<file path="src/rtl/corfifo_gray_ptr_sync.sv">
// rtl/corfifo_gray_ptr_sync.sv - multi-channel Gray pointer synchroniser with hold, change strobe and optional step check
// Optional Gray step checking is enabled by defining COREFIFO_SYNC_GRAY_CHECK_EN.
module corfifo_gray_ptr_sync #(
    parameter int NUM_STAGES = 2,
    parameter int ADDRWIDTH  = 3,
    parameter int NUM_CH     = 1
) (
    input  logic                              clk,
    input  logic                              srst,
    input  logic [NUM_CH*(ADDRWIDTH+1)-1:0]   inp,
    input  logic                              freeze,
    input  logic [NUM_CH-1:0]                 err_clr,
    output logic [NUM_CH*(ADDRWIDTH+1)-1:0]   sync_gray,
    output logic [NUM_CH*(ADDRWIDTH+1)-1:0]   sync_bin,
    output logic [NUM_CH-1:0]                 chg_pulse,
    output logic [NUM_CH-1:0]                 err_flag
);

    localparam int W  = ADDRWIDTH + 1;
    localparam int CW = NUM_CH * W;

    logic [CW-1:0] stage [NUM_STAGES];
    logic [CW-1:0] s_last;
    logic [CW-1:0] last_gray;

    function automatic logic [W-1:0] gray2bin(input logic [W-1:0] g);
        logic [W-1:0] b;
        b[W-1] = g[W-1];
        for (int i = W - 2; i >= 0; i--) begin
            b[i] = b[i+1] ^ g[i];
        end
        return b;
    endfunction

    // The synchroniser chain keeps shifting during freeze so the newest
    // pointer is ready the moment the output stage is released.
    always_ff @(posedge clk) begin
        if (srst) begin
            for (int i = 0; i < NUM_STAGES; i++) begin
                stage[i] <= '0;
            end
        end else begin
            stage[0] <= inp;
            for (int i = 1; i < NUM_STAGES; i++) begin
                stage[i] <= stage[i-1];
            end
        end
    end

    assign s_last = stage[NUM_STAGES-1];

    always_ff @(posedge clk) begin
        if (srst) begin
            last_gray <= '0;
            sync_bin  <= '0;
            chg_pulse <= '0;
        end else if (freeze) begin
            chg_pulse <= '0;
        end else begin
            last_gray <= s_last;
            for (int k = 0; k < NUM_CH; k++) begin
                sync_bin[k*W +: W] <= gray2bin(s_last[k*W +: W]);
                chg_pulse[k]       <= (s_last[k*W +: W] != last_gray[k*W +: W]);
            end
        end
    end

    assign sync_gray = last_gray;

`ifdef COREFIFO_SYNC_GRAY_CHECK_EN
    logic was_frozen;

    function automatic logic multi_bit(input logic [W-1:0] a, input logic [W-1:0] b);
        logic [W-1:0] d;
        d = a ^ b;
        return ((d & (d - 1'b1)) != '0);
    endfunction

    // The release cycle after a freeze carries an accumulated delta, so it is
    // exempt from the single-step check; a new error beats a clear.
    always_ff @(posedge clk) begin
        if (srst) begin
            was_frozen <= 1'b0;
            err_flag   <= '0;
        end else begin
            was_frozen <= freeze;
            if (!freeze) begin
                for (int k = 0; k < NUM_CH; k++) begin
                    if (!was_frozen && multi_bit(s_last[k*W +: W], last_gray[k*W +: W])) begin
                        err_flag[k] <= 1'b1;
                    end else if (err_clr[k]) begin
                        err_flag[k] <= 1'b0;
                    end
                end
            end
        end
    end
`else
    logic unused_err_clr;
    assign unused_err_clr = ^err_clr;
    assign err_flag       = '0;
`endif

endmodule

</file>
<file path="config.mk">
export PLATFORM = ihp-sg13g2
export DESIGN_NAME = corfifo_gray_ptr_sync
export DESIGN_NICKNAME = d
export VERILOG_FILES = /design/src/rtl/corfifo_gray_ptr_sync.sv
export SDC_FILE = /design/constraint.sdc
export NUM_CORES = 1
export LEC_CHECK = 0
export BUFFER_PORTS_ARGS = -buffer_cell sg13g2_buf_2
export CAP_MARGIN = 20
export CORE_AREA = 20 20 83 86
export CTS_BUF_LIST = sg13g2_buf_8
export CTS_CLUSTER_DIAMETER = 120
export DETAILED_ROUTE_END_ITERATION = 7
export DIE_AREA = 0 0 103 106
export HOLD_SLACK_MARGIN = 0.02
export PLACE_DENSITY = 0.64
export SYNTH_ARGS = -nofsm -noshare
export SYNTH_HDL_FRONTEND = slang
export SYNTH_SLANG_ARGS = --single-unit
</file>
<file path="constraint.sdc">
create_clock -name clk -period 0.83 [get_ports clk]
set_input_delay 0.0415 -clock clk [delete_from_list [all_inputs] [get_ports clk]]
set_output_delay 0.0415 -clock clk [all_outputs]
set_load 0.03 [all_outputs]
</file>
# After elaboration in Yosys (flattened, before gate mapping)

Memories as Yosys holds them, arrays and structs flattened.
Index checks and enable logic that the tools add are counted.

Register bits after elaboration: 9
Memory bits (writable): 8
Bits of input ports: 8
Output and inout bits: 10
Logic and storage cells: 16
Memories: 1

Equality and inequality tests: 1
Mux-type cells: 5
Bitwise gates (word level): 5
Reductions and logical operators: 1

Memory list:

| name  | words | width | read ports | clocked after memory_dff | write ports | line | text |
|---|---|---|---|---|---|---|---|
| stage | 2     | 4     | 2          | 0                        | 2           | 22   | `logic [CW-1:0] stage [NUM_STAGES];` |

Operators with widths:

| kind                  | count |
|---|---|
| 4-bit 2-to-1 mux      | 2 |
| 4-bit inequality test | 1 |
| 1-bit 2-to-1 mux      | 3 |
| 1-bit XOR             | 3 |
| 1-bit OR              | 2 |
| 2-bit OR reduction    | 1 |

# Longest topological paths before layout

An unclocked memory read counts as a cell.

Depth in word-level cells: 4
Gate-level depth with buffers: 4
Gate-level depth less buffers: 3

# Worst setup path after synthesis

No wires, ideal clock.

Path type: reg2reg
Start: register sync_bin[3] (netlist name)
End: register chg_pulse
Setup time: 0.123 ns
Arrival time: 0.576 ns
Data required time: 0.707 ns
Path slack: 0.131 ns
Stages on the path, launching flop included: 4
Period minus slack after synthesis: 0.699 ns
Path through: dfrbpq_1 -> xor2_1 -> nor4_1 -> nor2_1

RTL lines:

| item                            | line | text |
|---|---|---|
| to (signal, indexed assignment) | 63   | `chg_pulse[k] <= (s_last[k*W +: W] != last_gray[k*W +: W]);` |
| to (decl)                       | 15   | `output logic [NUM_CH-1:0] chg_pulse,` |

==> results by group <==
Outcome
  – Status: completed

Synth
  – Unique masters post-synth: 18
  – Largest family of logic cells by synthesized area: simple AND/OR/NAND/NOR gates
  – Mapped Area: 1270 sq um
  – Synth top cells by count: dfrbpq_1, nor2b_1, nand2b_1
  – Post-synthesis sequential area ratio: 0.619
  – Count leader, synth: dfrbpq_1
  – Yosys reg bits: 16
  – Synth Instances: 66
  – Mux contribution to synthesized area: 0
  – Complex-gate fraction of the synthesized area: 0.0501
  – Synth top area share: 0.619
  – Yosys top cell by area: dfrbpq_1
  – Syn avg cell area: 19.2 sq um
  – Top_reg_cell synth: dfrbpq_1
  – Top cells by area, synth: dfrbpq_1, nor2b_1, xor2_1
  – XOR/XNOR Fraction of Synth Area: 0.0802
  – Warnings, synthesis: 1
  – Post-synthesis simple-gate area fraction: 0.212

Floorplanning
  – Starting Density: 0.336
  – Core footprint: 3770 sq um
  – Die footprint: 10900 sq um
  – Core Rows: 16
  – Die width: 103 microns
  – I/O pin count: 18
  – N_taps: 0
  – Die H: 106 microns

Detailed routing
  – Post-route DRC: 0
  – Routed Antenna Nets: 0
  – 1st-pass router iterations: 2
  – DR vias: 469
  – Iter 0 DRT Violations: 8
  – Routed wire per std cell: 18.2 microns
  – Vias per cell: 4.64
  – Routed wire length: 1840 microns

Worst setup path
  – CP Launch Point: stage[0][6]
  – Slowest stage delay, CP: 0.23 ns
  – Crit Path Max Fanout: 4
  – Setup CP Type: register to register
  – Slowest cell on crit path: dfrbpq_1
  – Critical Path Start Type: register
  – Data required, critical path: 0.82 ns
  – Critical path arrival: 0.75 ns
  – Crit-path cells: xnor2_1, nor3_1, nor4_1
  – Setup crit end kind: register
  – R2R Path Start: stage[0][6]

Pwr
  – Clock network power share: 0.348
  – Sw Pwr: 279 uW
  – Pint: 1580 uW
  – Pleak: 0.140 uW
  – Part of the power in registers: 0.591
  – Comb power frac: 0.061
  – Pwr/cell area: 1140 nW/um^2
  – Max IR drop VDD: 8.15 mV
  – Switching share of total power: 0.150

Global routing
  – Gr usage total: 0.0270
  – Number of antenna violations at the first check in global routing: 0
  – GRT Metal2 Usage: 0.0644
  – Grt Metal4 use: 0
  – Congestion Overflow GR: 0
  – Vias in the first global route: 496
  – GRT Max-Usage Layer: Metal2
  – Metal3 usage in global routing: 0.0461
  – Largest net degree at the start of global routing: 8
  – First-pass GRT wire length: 2920 microns

Finish
  – Sequential Area: 784 sq um
  – Fill count: 240
  – Diode count: 0
  – Finished Cell Area: 1630 sq um
  – Non-filler cells in the finished layout: 101
  – Area Overhead vs Synth: 28.7%
  – Multi-input combinational cell area: 434 sq um
  – Nets: 111
  – Share of cells above drive strength 1: 0.198

Clock tree
  – Bufs on Longest Clock Path: 2
  – Total clock sinks: 16
  – CTS Root Cell: buf_8
  – Clock Latency Late Sink: 0.14 ns
  – Resized Gates After CTS: 0
  – Setup Fix Bufs, Post-CTS: 0
  – TritonCTS clock tree: done
  – H-tree levels: 2
  – CTS buffer count: 5
  – CTS Hold Buffers Added: 0
  – Worst-path clk slew: 0.02 ns

Timing
  – Final TNS setup: 0 ns
  – FMAX: 1310 MHz
  – Max_slew headroom: 0.941
  – Setup violators final: 0
  – Final clock skew: 0.000954 ns
  – Endpoints failing hold: 0
  – Final Max Slew Viols: 0
  – Pins over their fanout limit: 0
  – Final period utilization: 0.918
  – Min Tclk post-route: 0.762 ns
  – Worst Tran Pin Value: 0.148 ns
  – RSZ-0062 raised after global routing: false

Placement
  – Port Buffers: 15
  – Final HPWL DP: 1440 microns
  – GP Congestion: 0.492
  – Placed insts: 96
  – Placement Cell Area: 1510 sq um

Worst hold path
  – Critical hold path startpoint: inp[3]
  – Worst Hold Class: primary input to register

Run
  – Number of max-cap violations: 0
worst paths after layout:
path	endpoint	slack, ns	depth (start not counted)
worst max-delay path	sync_bin[0]	0.07	3
worst min-delay path	stage[0][3]	0.06	2
worst max register to register	sync_bin[0]	0.07	3
worst min register to register	stage[0][4]	0.25	1
cell families after synthesis:
kind of cell           Yosys count
AO/OA/AOI/OAI                    7
flip-flops                      16
other                            2
XOR/XNOR                         7
buffers and inverters            5
AND/OR/NAND/NOR                 29
cell type report:
class / count / area share
Tie cell: 17 / 0.0757
Multi-Input combinational cell: 43 / 0.266
Inverter: 1 / 0.00334
Timing Repair Buffer: 19 / 0.101
Clock buffer: 5 / 0.0724
Sequential cell: 16 / 0.481
flip-flops by register name (all words and copies together) (netlist names):
| register | flops |
|---|---|
| stage | 8 |
| sync_bin | 4 |
| chg_pulse | 1 |
| sync_gray | 3 |
cell usage in the layout (no fill, tap or decap), types with 2 or more instances in the layout:
cell / netlist / layout
buf_8: 0 / 5
buf_2: 0 / 15
nand3b_1: 2 / 2
tiehi: 1 / 16
xnor2_1: 2 / 2
buf_1: 4 / 4
nand2_1: 4 / 4
nor2_1: 2 / 2
nor4_1: 3 / 3
nor2b_1: 8 / 8
dfrbpq_1: 16 / 16
a21oi_1: 5 / 5
xor2_1: 5 / 5
o21ai_1: 2 / 2
nand2b_1: 7 / 7
critical path, delay by kind of cell, from the launching register on:
kind | cells | cell delay (ns)
flops | 1 | 0.23
simple gates | 2 | 0.23
xor+xnor | 1 | 0.17
stage by stage:
stage           util  hold slack [ns]  worst slack (ns)  power (uW)
3_5_place_dp   0.400            0.197            0.0818        1220
6_report       0.432           0.0557            0.0685        1860
5_1_grt        0.432           0.0487            0.0268        1920
3_3_place_gp   0.400            0.195            0.0913        1220
2_1_floorplan      -           0.0942             0.131        1180
4_1_cts        0.432           0.0508            0.0723        1880
power groups by stage:
stage          clock network, uW  registers [uW]  logic, uW
2_1_floorplan                  0            1120       62.7
3_3_place_gp                   0            1100        113
3_5_place_dp                   0            1100        114
4_1_cts                      667            1100        114
5_1_grt                      698            1100        125
6_report                     646            1100        114
routing by layer:
metal / share of wire / wire length, microns / vias to the layer above
Metal2: 0.51 / 937 / 186
Metal1: - / - / 283
Metal4: 0 / 0 / 0
Metal3: 0.49 / 906 / 0
Metal5: 0 / 0 / -
Note: power is estimated with default switching activity, not from simulation.
